This run uses the ASAP7 PDK with modified .lib files. The gates' delay, capacitance and power values were changed, so the results differ from those of the original ASAP7. The other PDK files (.lef, .gds, wire RC) are unchanged.

<file path="src/rtl/alu_arbiter_if.sv">
// alu_arbiter_if
//   Bundles the two requester channels and the ALU side of alu_arbiter.
//   slave  : the arbiter's view (requests/operands/alu_in in, grants,
//            completions, result and ALU drive out).
//   master : the environment's view (requesters plus the alu16 datapath).
//   Signals:
//     req0/req1, fs0/fs1, a0/b0/a1/b1 : requester inputs
//     gnt0/gnt1, done0/done1          : one-cycle grant / completion pulses
//     res, busy                       : registered result, not-idle flag
//     alu_a, alu_b, alufs, alu_clr    : drive to the ALU
//     alu_in                          : combinational ALU result
interface alu_arbiter_if #(
   parameter int WIDTH = 16
);
   logic             req0;
   logic             req1;
   logic [1:0]       fs0;
   logic [1:0]       fs1;
   logic [WIDTH-1:0] a0;
   logic [WIDTH-1:0] b0;
   logic [WIDTH-1:0] a1;
   logic [WIDTH-1:0] b1;
   logic             gnt0;
   logic             gnt1;
   logic             done0;
   logic             done1;
   logic [WIDTH-1:0] res;
   logic             busy;
   logic [WIDTH-1:0] alu_a;
   logic [WIDTH-1:0] alu_b;
   logic [1:0]       alufs;
   logic             alu_clr;
   logic [WIDTH-1:0] alu_in;

   modport slave (
      input  req0, req1, fs0, fs1, a0, b0, a1, b1, alu_in,
      output gnt0, gnt1, done0, done1, res, busy,
             alu_a, alu_b, alufs, alu_clr
   );

   modport master (
      output req0, req1, fs0, fs1, a0, b0, a1, b1, alu_in,
      input  gnt0, gnt1, done0, done1, res, busy,
             alu_a, alu_b, alufs, alu_clr
   );
endinterface

</file>
<file path="src/rtl/alu_arbiter.sv">
// alu_arbiter
//   Shares one combinational alu16 between two requesters. Each operation
//   takes a fixed IDLE -> ISSUE -> WB walk: operands are captured on the
//   grant, the ALU result is latched into res at the end of ISSUE, and the
//   winner sees done in WB. Ties alternate through a round-robin pointer.
//   Ports:
//     clk       : clock, rising edge
//     reset     : asynchronous, active-low
//     bus       : alu_arbiter_if.slave (requesters + ALU)
//     state_dbg : current FSM state (0=IDLE, 1=ISSUE, 2=WB)
//   WIDTH must be 16 to match the alu16 datapath.
//
// Handshake: a requester holds reqN with its fsN/aN/bN stable; the
// arbiter samples requests only in IDLE. gntN pulses for one cycle when
// the operands have been captured, after which the requester may drop
// reqN and change operands. doneN pulses for one cycle two cycles after
// the sampling edge; res is valid in that cycle and held afterwards.
// Requests seen outside IDLE are not remembered.
module alu_arbiter #(
   parameter int WIDTH = 16
) (
   input  logic              clk,
   input  logic              reset,
   alu_arbiter_if.slave      bus,
   output logic [1:0]        state_dbg
);

   typedef enum logic [1:0] {
      IDLE  = 2'd0,
      ISSUE = 2'd1,
      WB    = 2'd2
   } state_t;

   state_t           state;
   logic             prio;      // requester favoured on a tie
   logic             win;       // requester owning the in-flight op
   logic [WIDTH-1:0] op_a;
   logic [WIDTH-1:0] op_b;
   logic [1:0]       op_fs;
   logic [WIDTH-1:0] res_q;
   logic             gnt0_q;
   logic             gnt1_q;
   logic             done0_q;
   logic             done1_q;
   logic             busy_q;
   logic             clr_q;
   logic             pick1;

   // Requester 1 wins when it is alone, or when both ask and it holds priority.
   always_comb begin
      pick1 = bus.req1 & (~bus.req0 | prio);
   end

   always_ff @(posedge clk or negedge reset) begin
      if (!reset) begin
         state   <= IDLE;
         prio    <= 1'b0;
         win     <= 1'b0;
         op_a    <= '0;
         op_b    <= '0;
         op_fs   <= 2'b00;
         res_q   <= '0;
         gnt0_q  <= 1'b0;
         gnt1_q  <= 1'b0;
         done0_q <= 1'b0;
         done1_q <= 1'b0;
         busy_q  <= 1'b0;
         clr_q   <= 1'b1;
      end else begin
         case (state)
            IDLE: begin
               if (bus.req0 | bus.req1) begin
                  state  <= ISSUE;
                  win    <= pick1;
                  op_a   <= pick1 ? bus.a1  : bus.a0;
                  op_b   <= pick1 ? bus.b1  : bus.b0;
                  op_fs  <= pick1 ? bus.fs1 : bus.fs0;
                  gnt0_q <= ~pick1;
                  gnt1_q <= pick1;
                  busy_q <= 1'b1;
                  clr_q  <= 1'b0;   // release the ALU only for ISSUE
               end
            end
            ISSUE: begin
               state   <= WB;
               res_q   <= bus.alu_in;
               gnt0_q  <= 1'b0;
               gnt1_q  <= 1'b0;
               done0_q <= ~win;
               done1_q <= win;
               clr_q   <= 1'b1;
            end
            WB: begin
               state   <= IDLE;
               done0_q <= 1'b0;
               done1_q <= 1'b0;
               busy_q  <= 1'b0;
               prio    <= ~win;     // loser of this round wins the next tie
            end
            default: begin
               state   <= IDLE;
               gnt0_q  <= 1'b0;
               gnt1_q  <= 1'b0;
               done0_q <= 1'b0;
               done1_q <= 1'b0;
               busy_q  <= 1'b0;
               clr_q   <= 1'b1;
            end
         endcase
      end
   end

   // Operand registers feed the ALU in every state; alu_clr keeps its
   // output at zero except during ISSUE.
   assign bus.alu_a   = op_a;
   assign bus.alu_b   = op_b;
   assign bus.alufs   = op_fs;
   assign bus.alu_clr = clr_q;
   assign bus.res     = res_q;
   assign bus.gnt0    = gnt0_q;
   assign bus.gnt1    = gnt1_q;
   assign bus.done0   = done0_q;
   assign bus.done1   = done1_q;
   assign bus.busy    = busy_q;
   assign state_dbg   = state;

endmodule

</file>
<file path="src/flat_wrapper.sv">
// flat-port wrapper written by rule: the top's interface ports become plain ports
module alu_arbiter_flat 
#(
   parameter int WIDTH = 16
)
  (clk, reset, state_dbg, bus_req0, bus_req1, bus_fs0, bus_fs1, bus_a0, bus_b0, bus_a1, bus_b1, bus_alu_in, bus_gnt0, bus_gnt1, bus_done0, bus_done1, bus_res, bus_busy, bus_alu_a, bus_alu_b, bus_alufs, bus_alu_clr);
  alu_arbiter_if #(.WIDTH(WIDTH)) bus_i ();
  input  logic clk;
  input  logic reset;
  output logic [1:0] state_dbg;
  input wire logic [$bits(bus_i.req0)-1:0] bus_req0;
  input wire logic [$bits(bus_i.req1)-1:0] bus_req1;
  input wire logic [$bits(bus_i.fs0)-1:0] bus_fs0;
  input wire logic [$bits(bus_i.fs1)-1:0] bus_fs1;
  input wire logic [$bits(bus_i.a0)-1:0] bus_a0;
  input wire logic [$bits(bus_i.b0)-1:0] bus_b0;
  input wire logic [$bits(bus_i.a1)-1:0] bus_a1;
  input wire logic [$bits(bus_i.b1)-1:0] bus_b1;
  input wire logic [$bits(bus_i.alu_in)-1:0] bus_alu_in;
  output wire logic [$bits(bus_i.gnt0)-1:0] bus_gnt0;
  output wire logic [$bits(bus_i.gnt1)-1:0] bus_gnt1;
  output wire logic [$bits(bus_i.done0)-1:0] bus_done0;
  output wire logic [$bits(bus_i.done1)-1:0] bus_done1;
  output wire logic [$bits(bus_i.res)-1:0] bus_res;
  output wire logic [$bits(bus_i.busy)-1:0] bus_busy;
  output wire logic [$bits(bus_i.alu_a)-1:0] bus_alu_a;
  output wire logic [$bits(bus_i.alu_b)-1:0] bus_alu_b;
  output wire logic [$bits(bus_i.alufs)-1:0] bus_alufs;
  output wire logic [$bits(bus_i.alu_clr)-1:0] bus_alu_clr;
  assign bus_i.req0 = bus_req0;
  assign bus_i.req1 = bus_req1;
  assign bus_i.fs0 = bus_fs0;
  assign bus_i.fs1 = bus_fs1;
  assign bus_i.a0 = bus_a0;
  assign bus_i.b0 = bus_b0;
  assign bus_i.a1 = bus_a1;
  assign bus_i.b1 = bus_b1;
  assign bus_i.alu_in = bus_alu_in;
  assign bus_gnt0 = bus_i.gnt0;
  assign bus_gnt1 = bus_i.gnt1;
  assign bus_done0 = bus_i.done0;
  assign bus_done1 = bus_i.done1;
  assign bus_res = bus_i.res;
  assign bus_busy = bus_i.busy;
  assign bus_alu_a = bus_i.alu_a;
  assign bus_alu_b = bus_i.alu_b;
  assign bus_alufs = bus_i.alufs;
  assign bus_alu_clr = bus_i.alu_clr;
  alu_arbiter #(.WIDTH(WIDTH)) u_core (.clk(clk), .reset(reset), .bus(bus_i), .state_dbg(state_dbg));
endmodule
</file>
<file path="config.mk">
export PLATFORM = asap7
export DESIGN_NAME = alu_arbiter_flat
export DESIGN_NICKNAME = d
export VERILOG_FILES = /design/src/rtl/alu_arbiter_if.sv /design/src/rtl/alu_arbiter.sv /design/src/flat_wrapper.sv
export SDC_FILE = /design/constraint.sdc
export NUM_CORES = 1
export LEC_CHECK = 0
export ABC_AREA = 1
export BUFFER_PORTS_ARGS = -buffer_cell BUFx4_ASAP7_75t_R
export CAP_MARGIN = 20
export CORE_UTILIZATION = 32
export CORNER = WC
export DETAILED_ROUTE_END_ITERATION = 7
export PLACE_DENSITY = 0.67
export SLEW_MARGIN = 25
export SYNTH_ARGS = -nofsm -noshare
export SYNTH_HDL_FRONTEND = slang
export SYNTH_SLANG_ARGS = --single-unit
export WC_NLDM_LIB_FILES = /design/modified/asap7sc7p5t_AO_RVT_SS_nldm_211120.lib /design/modified/asap7sc7p5t_INVBUF_RVT_SS_nldm_220122.lib /design/modified/asap7sc7p5t_OA_RVT_SS_nldm_211120.lib /design/modified/asap7sc7p5t_SIMPLE_RVT_SS_nldm_211120.lib /design/modified/asap7sc7p5t_SEQ_RVT_SS_nldm_220123.lib
</file>
<file path="constraint.sdc">
# times in ps, capacitances in fF
create_clock -name clk -period 1600 [get_ports clk]
set_clock_uncertainty 5 [all_clocks]
set_input_delay 400 -clock clk [delete_from_list [all_inputs] [get_ports clk]]
set_output_delay 400 -clock clk [all_outputs]
set_load 0.5 [all_outputs]
</file>
<file path="asap7_excerpts/config.mk">
# Some lines of asap7/config.mk
# A value set with ?= is a default, which the design's own settings replace.
export DONT_USE_CELLS          = *x1p*_ASAP7* *xp*_ASAP7*
export DONT_USE_CELLS          += SDF* ICG*
export PLACE_DENSITY ?= 0.60
export MIN_ROUTING_LAYER       ?= M2
export MIN_CLK_ROUTING_LAYER   ?= M4
export MAX_ROUTING_LAYER       ?= M7
</file>
<file path="asap7_excerpts/tech.lef">
# Some lines of asap7/lef/asap7_tech_1x_201209.lef
LAYER M1
  TYPE ROUTING ;
  DIRECTION VERTICAL ;
  PITCH 0.036 ;
  WIDTH 0.018 ;
END M1
LAYER M2
  TYPE ROUTING ;
  DIRECTION HORIZONTAL ;
  WIDTH 0.018 ;
  PITCH 0.045 0.036 ;
END M2
LAYER M3
  TYPE ROUTING ;
  DIRECTION VERTICAL ;
  PITCH 0.036 ;
  WIDTH 0.018 ;
END M3
LAYER M4
  TYPE ROUTING ;
  DIRECTION HORIZONTAL ;
  PITCH 0.048 ;
  WIDTH 0.024 ;
END M4
LAYER M5
  TYPE ROUTING ;
  DIRECTION VERTICAL ;
  PITCH 0.048 ;
  WIDTH 0.024 ;
END M5
LAYER M6
  TYPE ROUTING ;
  DIRECTION HORIZONTAL ;
  PITCH 0.064 ;
  WIDTH 0.032 ;
END M6
LAYER M7
  TYPE ROUTING ;
  DIRECTION VERTICAL ;
  PITCH 0.064 ;
  WIDTH 0.032 ;
  TYPE ROUTING ;
  DIRECTION VERTICAL ;
END M7
# Some lines of asap7/lef/asap7sc7p5t_28_R_1x_220121a.lef
SITE asap7sc7p5t
  CLASS CORE ;
  SIZE 0.054 BY 0.270 ;
END asap7sc7p5t
</file>
<file path="asap7_excerpts/setRC.tcl">
# Some lines of asap7/setRC.tcl
# Resistance in kohm and capacitance in fF, per um of wire. Final timing uses extracted values instead.
set_layer_rc -layer M2 -resistance 4.62311E-02 -capacitance 1.84542E-01
set_layer_rc -layer M3 -resistance 3.63251E-02 -capacitance 1.53955E-01
set_layer_rc -layer M4 -resistance 2.03083E-02 -capacitance 1.89434E-01
set_layer_rc -layer M5 -resistance 1.93005E-02 -capacitance 1.71593E-01
set_layer_rc -layer M6 -resistance 1.18619E-02 -capacitance 1.76146E-01
set_layer_rc -layer M7 -resistance 1.25311E-02 -capacitance 1.47030E-01
set_wire_rc -signal -resistance 3.23151E-02 -capacitance 1.73323E-01
set_wire_rc -clock -resistance 5.13971E-02 -capacitance 1.44549E-01
</file>
<file path="asap7_excerpts/modified/cells.lib">
/* Modified .lib (not the original ASAP7 values) */
/* Excerpt of the modified library that the flow read. Cells: for some kinds of gate, the type with
   the most total area after synthesis of run 1. It also covers part of the worst setup path after
   layout of run 1. Some of that path's arcs have their delay table, with only the index points near
   the path's slews and loads. Of an arc's conditions, only those that set its delay on the path are
   kept. Further tables are examples, with their first few index points only. All files have the
   units and conditions of the first. Everything else is left out. */
/* /design/modified/asap7sc7p5t_AO_RVT_SS_nldm_211120.lib (modified) */
library (asap7sc7p5t_AO_RVT_SS_nldm_211120) {
  delay_model : table_lookup;
  capacitive_load_unit (1,ff);
  leakage_power_unit : "1pW";
  time_unit : "1ps";
  voltage_unit : "1V";
  nom_voltage : 0.63;
  lu_table_template (delay_template_7x7_x1) {
    variable_1 : input_net_transition;
    variable_2 : total_output_net_capacitance;
  }
  power_lut_template (power_template_7x7_x1) {
    variable_1 : input_transition_time;
    variable_2 : total_output_net_capacitance;
  }
  cell (AOI211x1_ASAP7_75t_R) {
    area : 0.17496;
    leakage_power () {
      value : 987.359;
    }
    pin (Y) {
      direction : output;
      function : "(!A1 * !B * !C) + (!A2 * !B * !C)";
      max_capacitance : 46.08;
      internal_power () {
        related_pin : "C";
        when : "(!A1 * !A2 * !B)";
        rise_power (power_template_7x7_x1) {
          index_1 ("5, 10");
          index_2 ("0.72, 1.44, 2.88");
          values ( \
            "0.167113, 0.168903, 0.170212", \
            "0.163633, 0.165631, 0.168" \
          );
        }
      }
    }
    pin (A1) {
      direction : input;
      capacitance : 0.890055;
    }
    pin (A2) {
      direction : input;
      capacitance : 0.986149;
    }
    pin (B) {
      direction : input;
      capacitance : 0.959536;
    }
    pin (C) {
      direction : input;
      capacitance : 1.05816;
    }
  }
  cell (AOI21x1_ASAP7_75t_R) {
    area : 0.11664;
    pin (Y) {
      direction : output;
      function : "(!A1 * !B) + (!A2 * !B)";
      max_capacitance : 23.04;
      timing () {
        related_pin : "B";
        timing_sense : negative_unate;
        timing_type : combinational;
        when : "(A1 * !A2)";
        cell_rise (delay_template_7x7_x1) {
          index_1 ("20, 40, 80");
          index_2 ("0.36, 0.72, 1.44, 2.88");
          values ( \
            "21.5037, 24.5438, 30.4795, 42.2181", \
            "26.9771, 30.9896, 38.2499, 50.1305", \
            "33.7497, 39.1874, 48.757, 64.5058" \
          );
        }
      }
    }
    pin (A1) {
      direction : input;
      capacitance : 1.20446;
    }
    pin (A2) {
      direction : input;
      capacitance : 1.03586;
    }
    pin (B) {
      direction : input;
      capacitance : 1.24763;
    }
  }
}
/* /design/modified/asap7sc7p5t_INVBUF_RVT_SS_nldm_220122.lib (modified) */
library (asap7sc7p5t_INVBUF_RVT_SS_nldm_211120) {
  lu_table_template (delay_template_7x7_x1) {
    variable_1 : input_net_transition;
    variable_2 : total_output_net_capacitance;
  }
  cell (BUFx2_ASAP7_75t_R) {
    area : 0.0729;
    leakage_power () {
      value : 1206.98;
    }
    pin (Y) {
      direction : output;
      function : "A";
      max_capacitance : 92.16;
    }
    pin (A) {
      direction : input;
      capacitance : 0.58754;
    }
  }
  cell (BUFx6f_ASAP7_75t_R) {
    area : 0.1458;
    pin (Y) {
      direction : output;
      function : "A";
      max_capacitance : 184.32;
      timing () {
        related_pin : "A";
        timing_sense : positive_unate;
        timing_type : combinational;
        cell_rise (delay_template_7x7_x1) {
          index_1 ("20, 40, 80, 160");
          index_2 ("5.76, 11.52, 23.04");
          values ( \
            "50.4406, 61.7021, 83.1703", \
            "61.5356, 72.9593, 94.4124", \
            "77.5541, 89.1401, 110.677", \
            "100.214, 112.151, 133.757" \
          );
        }
      }
    }
    pin (A) {
      direction : input;
      capacitance : 1.29832;
    }
  }
  cell (INVx1_ASAP7_75t_R) {
    area : 0.04374;
    leakage_power () {
      value : 480.867;
    }
    pin (Y) {
      direction : output;
      function : "!A";
      max_capacitance : 46.08;
    }
    pin (A) {
      direction : input;
      capacitance : 0.671369;
    }
  }
  cell (INVx3_ASAP7_75t_R) {
    area : 0.0729;
    pin (Y) {
      direction : output;
      function : "!A";
      max_capacitance : 92.16;
      timing () {
        related_pin : "A";
        timing_sense : negative_unate;
        timing_type : combinational;
        cell_rise (delay_template_7x7_x1) {
          index_1 ("40, 80");
          index_2 ("1.44, 2.88, 5.76");
          values ( \
            "23.844, 31.488, 42.9961", \
            "31.0918, 41.7057, 57.9599" \
          );
        }
      }
    }
    pin (A) {
      direction : input;
      capacitance : 1.90492;
    }
  }
}
/* /design/modified/asap7sc7p5t_OA_RVT_SS_nldm_211120.lib (modified) */
library (asap7sc7p5t_OA_RVT_SS_nldm_211120) {
  lu_table_template (delay_template_7x7_x1) {
    variable_1 : input_net_transition;
    variable_2 : total_output_net_capacitance;
  }
  cell (OAI21x1_ASAP7_75t_R) {
    area : 0.11664;
    leakage_power () {
      value : 954.605;
    }
    pin (Y) {
      direction : output;
      function : "(!A1 * !A2) + (!B)";
      max_capacitance : 46.08;
      timing () {
        related_pin : "A1";
        timing_sense : negative_unate;
        timing_type : combinational;
        cell_rise (delay_template_7x7_x1) {
          index_1 ("5, 10");
          index_2 ("0.72, 1.44");
          values ( \
            "28.1085, 36.8062", \
            "30.7326, 39.389" \
          );
        }
      }
    }
    pin (A1) {
      direction : input;
      capacitance : 0.966546;
    }
    pin (A2) {
      direction : input;
      capacitance : 0.821905;
    }
    pin (B) {
      direction : input;
      capacitance : 1.09751;
    }
  }
}
/* /design/modified/asap7sc7p5t_SIMPLE_RVT_SS_nldm_211120.lib (modified) */
library (asap7sc7p5t_SIMPLE_RVT_SS_nldm_211120) {
  lu_table_template (delay_template_7x7_x1) {
    variable_1 : input_net_transition;
    variable_2 : total_output_net_capacitance;
  }
  power_lut_template (power_template_7x7_x1) {
    variable_1 : input_transition_time;
    variable_2 : total_output_net_capacitance;
  }
  cell (AND2x2_ASAP7_75t_R) {
    area : 0.08748;
    leakage_power () {
      value : 1580.92;
    }
    pin (Y) {
      direction : output;
      function : "(A * B)";
      max_capacitance : 92.16;
      timing () {
        related_pin : "B";
        timing_sense : positive_unate;
        timing_type : combinational;
        cell_rise (delay_template_7x7_x1) {
          index_1 ("40, 80");
          index_2 ("23.04, 46.08");
          values ( \
            "129.622, 216.202", \
            "140.868, 227.339" \
          );
        }
      }
    }
    pin (A) {
      direction : input;
      capacitance : 0.510145;
    }
    pin (B) {
      direction : input;
      capacitance : 0.559042;
    }
  }
  cell (NAND2x2_ASAP7_75t_R) {
    area : 0.1458;
    leakage_power () {
      value : 1040.29;
    }
    pin (Y) {
      direction : output;
      function : "(!A) + (!B)";
      max_capacitance : 92.16;
      timing () {
        related_pin : "A";
        timing_sense : negative_unate;
        timing_type : combinational;
        cell_rise (delay_template_7x7_x1) {
          index_1 ("5, 10, 20");
          index_2 ("1.44, 2.88, 5.76");
          values ( \
            "26.8121, 35.336, 52.1386", \
            "29.6698, 38.3252, 55.1927", \
            "36.0814, 44.6487, 61.4636" \
          );
        }
      }
    }
    pin (A) {
      direction : input;
      capacitance : 1.97034;
    }
    pin (B) {
      direction : input;
      capacitance : 2.10204;
    }
  }
  cell (NOR2x1_ASAP7_75t_R) {
    area : 0.08748;
    leakage_power () {
      value : 946.771;
    }
    pin (Y) {
      direction : output;
      function : "(!A * !B)";
      max_capacitance : 46.08;
      internal_power () {
        related_pin : "B";
        rise_power (power_template_7x7_x1) {
          index_1 ("5, 10, 20");
          index_2 ("0.72, 1.44, 2.88");
          values ( \
            "0.152204, 0.154419, 0.155635", \
            "0.148123, 0.15078, 0.153003", \
            "0.144831, 0.146992, 0.150311" \
          );
        }
      }
    }
    pin (A) {
      direction : input;
      capacitance : 1.14705;
    }
    pin (B) {
      direction : input;
      capacitance : 1.1659;
    }
  }
  cell (NOR2x2_ASAP7_75t_R) {
    area : 0.1458;
    pin (Y) {
      direction : output;
      function : "(!A * !B)";
      max_capacitance : 92.16;
      timing () {
        related_pin : "A";
        timing_sense : negative_unate;
        timing_type : combinational;
        cell_fall (delay_template_7x7_x1) {
          index_1 ("160, 320");
          index_2 ("1.44, 2.88, 5.76");
          values ( \
            "50.8027, 60.5347, 77.1697", \
            "71.742, 85.0572, 107.473" \
          );
        }
      }
    }
    pin (A) {
      direction : input;
      capacitance : 2.20836;
    }
    pin (B) {
      direction : input;
      capacitance : 2.35121;
    }
  }
  cell (TIEHIx1_ASAP7_75t_R) {
    area : 0.04374;
    leakage_power () {
      value : 0.56426;
    }
    pin (H) {
      direction : output;
      function : "1";
    }
  }
}
/* /design/modified/asap7sc7p5t_SEQ_RVT_SS_nldm_220123.lib (modified) */
library (asap7sc7p5t_SEQ_RVT_SS_nldm_220123) {
  lu_table_template (delay_template_7x7) {
    variable_1 : input_net_transition;
    variable_2 : total_output_net_capacitance;
  }
  power_lut_template (passive_power_template_7x1) {
    variable_1 : input_transition_time;
  }
  cell (DFFASRHQNx1_ASAP7_75t_R) {
    area : 0.37908;
    leakage_power () {
      value : 2963.25;
    }
    pin (QN) {
      direction : output;
      function : "IQN";
      max_capacitance : 46.08;
      timing () {
        related_pin : "CLK";
        timing_sense : non_unate;
        timing_type : rising_edge;
        cell_rise (delay_template_7x7) {
          index_1 ("5, 10");
          index_2 ("0.72, 1.44, 2.88");
          values ( \
            "88.231, 97.744, 113.519", \
            "90.3861, 99.9164, 115.686" \
          );
        }
      }
    }
    pin (CLK) {
      direction : input;
      capacitance : 0.4904;
      internal_power () {
        when : "(!D * !RESETN * !SETN * !QN)";
        rise_power (passive_power_template_7x1) {
          index_1 ("5, 10, 20");
          values ( \
            "0.225004, 0.223338, 0.220698" \
          );
        }
      }
    }
    pin (D) {
      direction : input;
      capacitance : 0.596426;
    }
    pin (RESETN) {
      direction : input;
      capacitance : 0.795548;
    }
    pin (SETN) {
      direction : input;
      capacitance : 1.15984;
    }
    ff (IQN,IQNN) {
      clear : "!SETN";
      clocked_on : "CLK";
      next_state : "!D";
      preset : "!RESETN";
    }
  }
}
</file>
The following results are with the modified .lib, not the original.
After elaboration in Yosys (flattened, before gate mapping) --
Index checks and enable logic that the tools add are counted.
Storage, ports and cells: flip-flop bits (word level) 60, bits of input ports 88, output and inout port bits 58
Cells by class: eq/ne operators 3, multiplexer cells 15, bitwise gates (word level) 8, reduce and logical (&&, ||, !) cells 4
Operator list (number):
- two-way mux 16 bit | 2
- case mux 1 bit (2 select lines) | 6
- AND reduction 2 bit | 3
- NOT 1 bit | 5
- two-way mux 1 bit | 4
- two-way mux 2 bit | 2
- case mux 2 bit (2 select lines) | 1
- equality test 2 x 1 -> 1 bit (second input constant) | 1
- equality test 2 bit (second input constant) | 1
- zero test 2 bit | 1
- != test 2 x 1 -> 1 bit (second input constant) | 1
- OR 1 bit | 2
- bitwise AND 1 bit | 1

Longest topological paths before layout --
Gate-level depths: netlist of run 1.
depth in word-level cells 6, mapped depth 9, gate-level depth less buffers 6

Worst setup path after synthesis of run 1 --
No wires, ideal clock.
path kind input port to flip-flop, start point input bus_req0, end point register u_core.op_a[12], in the netlist u_core.bus.alu_a[12], library setup time 45.4 ps, arrival time 752.3 ps, data required time 1549.6 ps, path slack 797.3 ps, stages on the path 9, buffers on the path 3, cell sequence BUFx6f NOR2x2 INVx3 AND2x2 BUFx12f BUFx6f NOR2x1 AOI21x1 INVx1
Between the ends: longest elaborated chain between the ends 4, elaborated cells on any way between the ends 6, classes of those cells 1 x mux; 4 x bitwise; 1 x reduce/logical
Ends and longest elaborated chain:
- start: declaration | RTL line flat_wrapper.sv:11 | input wire logic [$bits(bus_i.req0)-1:0] bus_req0;
- NOT 1 bit | RTL line alu_arbiter.sv:51 | pick1 = bus.req1 & (~bus.req0 | prio);
- OR 1 bit | RTL line alu_arbiter.sv:51
- bitwise AND 1 bit | RTL line alu_arbiter.sv:51
- two-way mux 16 bit | RTL line alu_arbiter.sv:75 | op_a <= pick1 ? bus.a1 : bus.a0;
- end signal: assignment | RTL line alu_arbiter.sv:75
- end: declaration | RTL line alu_arbiter.sv:37 | logic [WIDTH-1:0] op_a;
Several ways; a longest one is shown, not always the timed one. A chain may end at the register's enable or synchronous reset.

Worst setup path in the final report of run 1 --
start point input bus_req0, end point register u_core.op_b[9], in the netlist u_core.bus.alu_b[9]
Between the ends: longest elaborated chain between the ends 4, elaborated cells on any way between the ends 6, classes of those cells 1 x mux; 4 x bitwise; 1 x reduce/logical
Ends and longest elaborated chain:
- NOT 1 bit | RTL line alu_arbiter.sv:51
- OR 1 bit | RTL line alu_arbiter.sv:51
- bitwise AND 1 bit | RTL line alu_arbiter.sv:51
- two-way mux 16 bit | RTL line alu_arbiter.sv:76 | op_b <= pick1 ? bus.b1 : bus.b0;
- end signal: assignment | RTL line alu_arbiter.sv:76
- end: declaration | RTL line alu_arbiter.sv:38 | logic [WIDTH-1:0] op_b;
Several ways; a longest one is shown, not always the timed one.

Use of the excerpt's cells after synthesis of run 1 --
Instances and area:
- DFFASRHQNx1 | number 60, area 22.745 um^2
- NOR2x1 | number 88, area 7.698 um^2
- AOI211x1 | number 34, area 5.949 um^2
- INVx1 | number 104, area 4.549 um^2
- AOI21x1 | number 36, area 4.199 um^2
- OAI21x1 | number 34, area 3.966 um^2
- BUFx2 | number 16, area 1.166 um^2
- BUFx6f | number 7, area 1.021 um^2
- AND2x2 | number 4, area 0.350 um^2
- NAND2x2 | number 1, area 0.146 um^2
- NOR2x2 | number 1, area 0.146 um^2
- INVx3 | number 1, area 0.073 um^2
- TIEHIx1 | number 1, area 0.044 um^2
- other types (5) | number 57, area 4.491 um^2
- all cells | number 444, area 56.541 um^2

Worst setup path after layout of run 1, arc by arc --
With extracted wires. A load is pins plus wire; the timer also models wire resistance, so a delay can differ from the table's value at that load.
Launch: path kind input port to flip-flop, arrival at the input port 400.0 ps
Arc by arc:
- BUFx4 | arc A -> Y, edge in and out rise -> rise, input wire delay 0.1 ps, input slew 0.3 ps, fanout 20, load 23.36 fF, cell delay 111.7 ps, output arrival 511.8 ps
- NOR2x2 | arc A -> Y, edge in and out rise -> fall, input wire delay 6.8 ps, input slew 164.5 ps, fanout 1, load 1.99 fF, cell delay 55.1 ps, output arrival 573.7 ps
- INVx3 | arc A -> Y, edge in and out fall -> rise, input wire delay 0.2 ps, input slew 54.2 ps, fanout 3, load 3.99 fF, cell delay 40.1 ps, output arrival 614.0 ps
- AND2x2 | arc B -> Y, edge in and out rise -> rise, input wire delay 0.3 ps, input slew 49.0 ps, fanout 18, load 23.56 fF, cell delay 131.4 ps, output arrival 745.7 ps
- BUFx3 | arc A -> Y, edge in and out rise -> rise, input wire delay 4.0 ps, input slew 215.6 ps, fanout 5, load 6.99 fF, cell delay 131.1 ps, output arrival 880.8 ps
- BUFx6f | arc A -> Y, edge in and out rise -> rise, input wire delay 1.0 ps, input slew 75.6 ps, fanout 8, load 11.00 fF, cell delay 85.6 ps, output arrival 967.5 ps
- BUFx6f | arc A -> Y, edge in and out rise -> rise, input wire delay 2.0 ps, input slew 58.9 ps, fanout 9, load 12.17 fF, cell delay 80.2 ps, output arrival 1049.7 ps
- NOR2x1 | arc B -> Y, edge in and out rise -> fall, input wire delay 4.5 ps, input slew 64.3 ps, fanout 1, load 1.37 fF, cell delay 34.9 ps, output arrival 1089.0 ps
- AOI21x1 | arc B -> Y, edge in and out fall -> rise, input wire delay 0.1 ps, input slew 36.4 ps, fanout 1, load 0.89 fF, cell delay 31.5 ps, output arrival 1120.6 ps
- INVx1 | arc A -> Y, edge in and out rise -> fall, input wire delay 0.1 ps, input slew 45.1 ps, fanout 1, load 0.76 fF, cell delay 27.3 ps, output arrival 1148.0 ps
End of the path: arrival time 1148.1 ps, data required time 1755.8 ps, path slack 607.7 ps

The following results are with the modified .lib, not the original.
==> summary.md, run 1 <==
| Metric | Value |
|---|---|
| Total track usage | `0.07108` |
| Max-cap violations | `0` |
| Die Y | `15.29 microns` |
| Total CTS buffers | `9` |
| Crit end category | `register` |
| DP Wirelength | `1038 microns` |
| Drt drc | `0` |
| Initial DRT Pass Iterations | `4` |
| Cell mode on critical path | `BUFx6f` |
| Worst slew pin tran | `215.7 ps` |
| Clock latency on the worst-skew pair | `171 ps` |
| I/O pin cnt | `146` |
| Num rows | `48` |
| WL per Instance | `1.737 microns` |
| Reg2Reg Setup Slack | `812 ps` |
| Via density | `5.710` |
| Post_cts resized | `0` |
| Vias | `4300` |
| Critical path class | `primary input to register` |
| Unrepaired setup endpoints after global routing | `no` |
| DIE AREA | `233.8 sq um` |
| Clock Tree Buf Depth | `2` |
| Fraction of registers with async set/reset | `1.000` |
| Layout area overhead | `38.63%` |
| Yosys warnings | `1` |
| Kind of cell adding the most delay to the critical path | `buffers and inverters` |
| HP Start | `u_core.bus.alu_clr$_DFFE_PN1P_` |
| Worst min path class | `register to register` |
| Startpoint types | `primary input` |
| Fmax | `1.008 GHz` |
| DRT iter0 DRCs | `76` |
| Crit path time final | `992.3 ps` |
| Final Hold Fails | `0` |
| Setup Buffers After CTS | `0` |
| First-pass GRT wire length | `2098 microns` |
| Primary FF master, synth | `DFFASRHQNx1` |
| Cell variety after synth | `18` |
| Worst-case reg-to-reg path depth | `8` |
| Pre-CTS worst setup slack | `436.5 ps` |
| Nets@finish | `740` |
| Htree depth | `3` |
| Final Setup Violations | `0` |
| Synthesized flop and latch total | `60` |
| Outcome | `completed` |
| CTS tree | `built` |
| LEAKAGE | `504.8 nW` |
| Peak VDD IR | `694.8 uV` |
| Largest net degree at the start of global routing | `45` |
| Antenna Nets Post-Route | `0` |
| Power Density | `3250 nW/um^2` |
| Core Area | `171.5 sq um` |
| Seq/Total Area, Yosys | `0.4023` |
| CTS Hold Bufs | `0` |
| Worst Path Required | `1756 ps` |
| Initial core utilization | `0.3298` |
| Crit path DAT | `1148 ps` |
| Synth Area per Inst | `0.1273 sq um` |
| Routed wire length | `1308 microns` |
| Slew Viols, Final | `0` |
| Filler instances | `877` |
| CP Max Fanout | `20` |
| CTS Sinks | `60` |
| Fin Setup TNS | `0 ps` |
| Final setup margin | `607.7 ps` |
| Slowest-stage cell, CP | `AND2x2` |
| GP Congestion | `0.5727` |
| Crit share post-route | `0.6202` |
| Hold-critical path depth | `2` |
| Vias in the first global route | `4373` |
| Reg-to-reg startpoint | `u_core.state_dbg[1]$_DFFE_PN0P_` |
| WP buf/inv | `6` |
| Port Buffers | `145` |
| Clock transition at the registers of the reported paths | `55 ps` |
| Mapped Area | `56.54 sq um` |
| Critical path, cell by cell | `BUFx4 -> NOR2x2 -> INVx3 -> AND2x2 -> BUFx3 -> BUFx6f -> BUFx6f -> NOR2x1 -> AOI21x1 -> INVx1` |
| Slew Limit Headroom | `0.3258` |
| Share of post-route cells with drive strength above 1 | `0.3318` |
| Die X | `15.29 microns` |
| CTS root buffer | `BUFx4` |
| Post-synthesis cell count | `444` |
| R2R Path End | `u_core.bus.alu_b[9]$_DFFE_PN0P_` |
| Number of antenna diodes | `0` |
| Crit-path max cell delay | `131 ps` |
| Grt ovf | `0` |
| WHS Endpoint | `u_core.bus.alu_clr$_DFFE_PN1P_` |
-- cells in the final DEF (no fill, tap or decap), types with 5 or more instances in the layout --
master and n:
AO21x1 20, INVx1 104, INVx2 28, BUFx2 5, TIEHIx1 60, DFFASRHQNx1 60, BUFx3 5, OAI21x1 34
BUFx6f 6, AOI21x1 36, AOI211x1 34, NOR2x1 88, BUFx4 153
-- state kept, by name, summed over array words and instances, names as in the netlist --
signal,flops
u_core.bus.alu_a,16
u_core.bus.alu_b,16
u_core.bus.res,16
u_core.bus.alufs,2
u_core.state_dbg,2
u_core.bus.alu_clr,1
u_core.bus.busy,1
u_core.bus.done0,1
u_core.bus.done1,1
u_core.bus.gnt0,1
u_core.bus.gnt1,1
u_core.prio,1
u_core.win,1
-- per-stage QoR --
step                  util  std cells  total power [W]  hold WS, ps  area (sq um)
floorplan                -        503        0.0001746        125.9         59.12
global placement    0.4361        725        0.0002178        129.2         74.77
detailed placement  0.4427        733        0.0002251        130.9         75.90
CTS                 0.4534        749        0.0002570        131.7         77.74
global route        0.4571        753        0.0002665        137.2         78.38
finish              0.4571        753        0.0002548        132.1         78.38
-- cells by family after synthesis --
kind of cell	share of synthesized area
AO/OA/AOI/OAI	0.2883
other	0.0007736
buffers and inverters	0.1612
flip-flops	0.4023
AND/OR/NAND/NOR	0.1475
-- report_power, final --
group	internal, W	total, W	switching, W
sequential	0.0000644	0.0000792	0.0000147
combinational	0.0000704	0.000144	0.0000728
clock	0.0000178	0.0000319	0.0000141
total	0.000153	0.000255	0.000102
-- cells in the mapped netlist, types with 3 or more instances --
cell type / count / area (sq um)
AND2x2: 4 / 0.3499
AO21x1: 20 / 1.750
AOI211x1: 34 / 5.949
AOI21x1: 36 / 4.199
AOI22x1: 3 / 0.4374
BUFx2: 16 / 1.166
BUFx3: 4 / 0.3499
BUFx6f: 7 / 1.021
DFFASRHQNx1: 60 / 22.74
INVx1: 104 / 4.549
INVx2: 29 / 1.691
NOR2x1: 88 / 7.698
OAI21x1: 34 / 3.966
-- metal layers --
layer | wire length [microns] | GRT usage | vias up
M7 | 0 | 0 | -
M6 | 0 | 0 | 0
M5 | 67 | 0.03043 | 0
M4 | 172 | 0.03882 | 77
M3 | 576 | 0.1290 | 277
M2 | 491 | 0.1539 | 2254
M1 | - | - | 1692
-- worst register-to-register path, stage delays in order, from the launching register on --
cell and delay (ps):
DFFASRHQNx1 159, AND2x2 85, AND2x2 116, BUFx3 128, BUFx6f 85, BUFx6f 80, NOR2x1 36, AOI21x1 26
INVx1 31
-- cell type report --
cell class | instances | area [sq um] | area share
clock buffers | 14 | 1.677 | 0.02139
clock inverters | 2 | 0.1604 | 0.002046
inverters | 134 | 6.371 | 0.08129
multi-input cells | 221 | 24.64 | 0.3144
flip-flops and latches | 60 | 22.74 | 0.2902
well taps | 96 | 2.799 | 0.03571
tie cells | 60 | 2.624 | 0.03348
repair buffers | 166 | 17.36 | 0.2215
-- how the worst max path moves through the flow --
stage / startpoint / endpoint / slack (ps) / depth (start not counted)
finish: bus_req0 / u_core.bus.alu_b[9]$_DFFE_PN0P_ / 608 / 10
CTS: bus_req0 / u_core.bus.alu_b[9]$_DFFE_PN0P_ / 623 / 10
detailed placement: bus_req0 / u_core.bus.alu_b[9]$_DFFE_PN0P_ / 436 / 10
global placement: bus_req0 / u_core.bus.alufs[0]$_DFFE_PN0P_ / 494 / 8
floorplan: bus_req0 / u_core.bus.alu_a[12]$_DFFE_PN0P_ / 797 / 9
global route: bus_req0 / u_core.bus.alu_b[12]$_DFFE_PN0P_ / 604 / 10
Power figures use the tool's default switching activity.
==> run 2, diff against run 1 <==
--- a/config.mk
+++ b/config.mk
@@ -11,7 +11,7 @@
 export CORE_UTILIZATION = 32
 export CORNER = WC
 export DETAILED_ROUTE_END_ITERATION = 7
-export PLACE_DENSITY = 0.67
+export PLACE_DENSITY = 0.69
 export SLEW_MARGIN = 25
 export SYNTH_ARGS = -nofsm -noshare
 export SYNTH_HDL_FRONTEND = slang
==> constraint.sdc (replaced) <==
# times in ps, capacitances in fF
create_clock -name clk -period 830 [get_ports clk]
set_clock_uncertainty 5 [all_clocks]
set_input_delay 207.5 -clock clk [delete_from_list [all_inputs] [get_ports clk]]
set_output_delay 207.5 -clock clk [all_outputs]
set_load 0.5 [all_outputs]
The following results are with the modified .lib, not the original.
==> run 2 against run 1 <==
Clock-buffer cell count unchanged. Final cell count shrank 0.53%. Largest cell class unchanged. Via count fell by 1.2%. Core utilization is 0.38 points lower. Clock power increased by 88%. Critical endpoint is now state_dbg[0]. Sequential power up 92%. Sequential share of layout area increased by 0.24 points. Register-to-register slack worse by 660 ps. Non-clock buffer count decreased by 4. Largest power group unchanged. Global-route usage up 0.071 points. Die area is the same. Highest routed layer unchanged.
==> summary.md, run 2 (same netlist as run 1, synthesis figures left out) <==
| Metric | Value |
|---|---|
| Worst slew pin tran | `234.0 ps (+18.30 ps)` |
| Max-cap violations | `0 (unchanged)` |
| Slowest-stage cell, CP | `DFFASRHQNx1` |
| I/O pin cnt | `146 (unchanged)` |
| Crit end category | `primary output` |
| Total CTS buffers | `9 (unchanged)` |
| Unrepaired setup endpoints after global routing | `no` |
| Fin Setup TNS | `0 ps (unchanged)` |
| Most common cell after layout, fill and taps aside | `BUFx4` |
| Crit-path max cell delay | `138 ps (+7 ps)` |
| Num rows | `48 (unchanged)` |
| Reg2Reg Setup Slack | `153 ps (-659 ps)` |
| Nets@finish | `736 (-0.54%)` |
| Worst min path class | `primary input to async pin` |
| Final Hold Fails | `0 (unchanged)` |
| Antenna Nets Post-Route | `0 (unchanged)` |
| Dpl cell area | `75.90 sq um (unchanged)` |
| Number of antenna diodes | `0 (unchanged)` |
| Setup Buffers After CTS | `0 (unchanged)` |
| Commonest non-fill, non-tap cells in the layout | `BUFx4, INVx1, NOR2x1` |
| Outcome | `completed` |
| Crit path DAT | `493 ps (-655 ps)` |
| Crit path time final | `705.4 ps` |
| Slew Viols, Final | `0 (unchanged)` |
| Die X | `15.29 microns (unchanged)` |
| Share of post-route cells with drive strength above 1 | `0.3277 (-0.004093)` |
| Critical path class | `register to primary output` |
| Routed wire length | `1287 microns (-1.6%)` |
| WL per Instance | `1.718 microns (-1.1%)` |
| Core Area | `171.5 sq um (unchanged)` |
| CTS Hold Bufs | `0 (unchanged)` |
| Grt ovf | `0 (unchanged)` |
| First-pass GRT wire length | `2122 microns (+1.1%)` |
| Initial core utilization | `0.3298 (unchanged)` |
| Htree depth | `3 (unchanged)` |
| Fmax | `1.418 GHz` |
| DIE AREA | `233.8 sq um (unchanged)` |
| Largest net degree at the start of global routing | `45 (unchanged)` |
| DP Wirelength | `1002 microns (-3.5%)` |
| R2R Path End | `u_core.bus.alu_a[15]$_DFFE_PN0P_` |
| CP Max Fanout | `4 (-80%)` |
| Die Y | `15.29 microns (unchanged)` |
| Via density | `5.670 (-0.71%)` |
| CTS tree | `built` |
| Total track usage | `0.07180 (+0.0007114)` |
| Worst-case reg-to-reg path depth | `8 (unchanged)` |
| Slew Limit Headroom | `0.2686 (-0.05718)` |
| Worst setup path startpoint | `u_core.state_dbg[0]$_DFFE_PN0P_` |
| Clock transition at the registers of the reported paths | `57 ps (+2 ps)` |
| CTS root buffer | `BUFx4` |
| Power Density | `6236 nW/um^2 (+92%)` |
| Initial DRT Pass Iterations | `3 (-1)` |
| Startpoint types | `register` |
| CTS Sinks | `60 (unchanged)` |
| Crit share post-route | `0.8499` |
| GP Congestion | `0.5704 (-0.40%)` |
| Post_cts resized | `0 (unchanged)` |
| Post-Layout Inst Area | `77.73 sq um (-0.84%)` |
| Final Setup Violations | `0 (unchanged)` |
| Port Buffers | `145 (unchanged)` |
| Vias in the first global route | `4456 (+1.9%)` |
| Vias | `4247 (-1.2%)` |
| Clock latency on the worst-skew pair | `172 ps (about the same)` |
| DRT iter0 DRCs | `52 (-32%)` |
| Reg-to-reg startpoint | `u_core.state_dbg[1]$_DFFE_PN0P_` |
| Peak VDD IR | `1455 uV (+110%)` |
| Layout area overhead | `37.47%` |
| Worst Path Required | `618 ps (-1138 ps)` |
| LEAKAGE | `496.1 nW (-1.7%)` |
| Critical path, cell by cell | `INVx1 -> BUFx4` |
| Clock Tree Buf Depth | `2 (unchanged)` |
| Drt drc | `0 (unchanged)` |
run 2: cell count changes in the layout (fill, tap and decap cells not counted):
cell    before  now
BUFx8        0    1
INVx3        2    1
BUFx5        3    6
BUFx12       1    0
BUFx3        5    3
INVx4        1    2
BUFx4f       3    1
BUFx10       4    2
BUFx6f       6    5
run 2: through the flow:
stage / setup slack (ps) / power [W] / cells / hold slack, ps / util
floorplan: 219.8 / 0.0003362 / 503 / 125.9 / -
global route: 93.62 / 0.0005078 / 749 / 45.70 / 0.4533
CTS: 114.3 / 0.0004902 / 749 / 54.32 / 0.4533
detailed placement: 52.24 / 0.0004292 / 733 / 130.3 / 0.4427
finish: 124.6 / 0.0004847 / 749 / 60.87 / 0.4533
global placement: 110.8 / 0.0004212 / 729 / 129.4 / 0.4395
run 2: layout make-up:
type	count	area [sq um]
Timing Repair Buffer	162	16.72
Inverter	134	6.371
Multi-Input combinational cell	221	24.64
Sequential cell	60	22.74
Tap cell	96	2.799
Clock buffer	14	1.648
Tie cell	60	2.624
Clock inverter	2	0.1750
Fill cell	898	93.73
run 2: how the worst max path moves through the flow:
stage / end / slack [ps] / depth (start not counted)
floorplan: u_core.bus.alu_a[12]$_DFFE_PN0P_ / 220 / 9
global placement: u_core.bus.alu_b[9]$_DFFE_PN0P_ / 111 / 7
detailed placement: u_core.bus.alu_a[15]$_DFFE_PN0P_ / 52 / 10
CTS: state_dbg[0] / 114 / 2
global route: state_dbg[0] / 94 / 2
finish: state_dbg[0] / 125 / 2
run 2: critical path, delay by kind of cell, from the launching register on:
| kind | cells | cell delay [ps] |
|---|---|---|
| buffers and inverters | 2 | 183 |
| DFF | 1 | 138 |
run 2: power by group:
part	switching, W	leakage, nW	internal [W]	total, W
Sequential	0.0000279	104	0.000124	0.000152
Combinational	0.000139	371	0.000133	0.000272
Clock	0.0000266	20.2	0.0000334	0.0000600
run 2: layer usage:
| metal | track usage | up-vias | wire length (microns) |
|---|---|---|---|
| M3 | 0.1331 | 267 | 564 |
| M4 | 0.04430 | 68 | 169 |
| M1 | - | 1684 | - |
| M7 | 0 | - | 0 |
| M6 | 0 | 0 | 0 |
| M2 | 0.1501 | 2228 | 479 |
| M5 | 0.02758 | 0 | 75 |
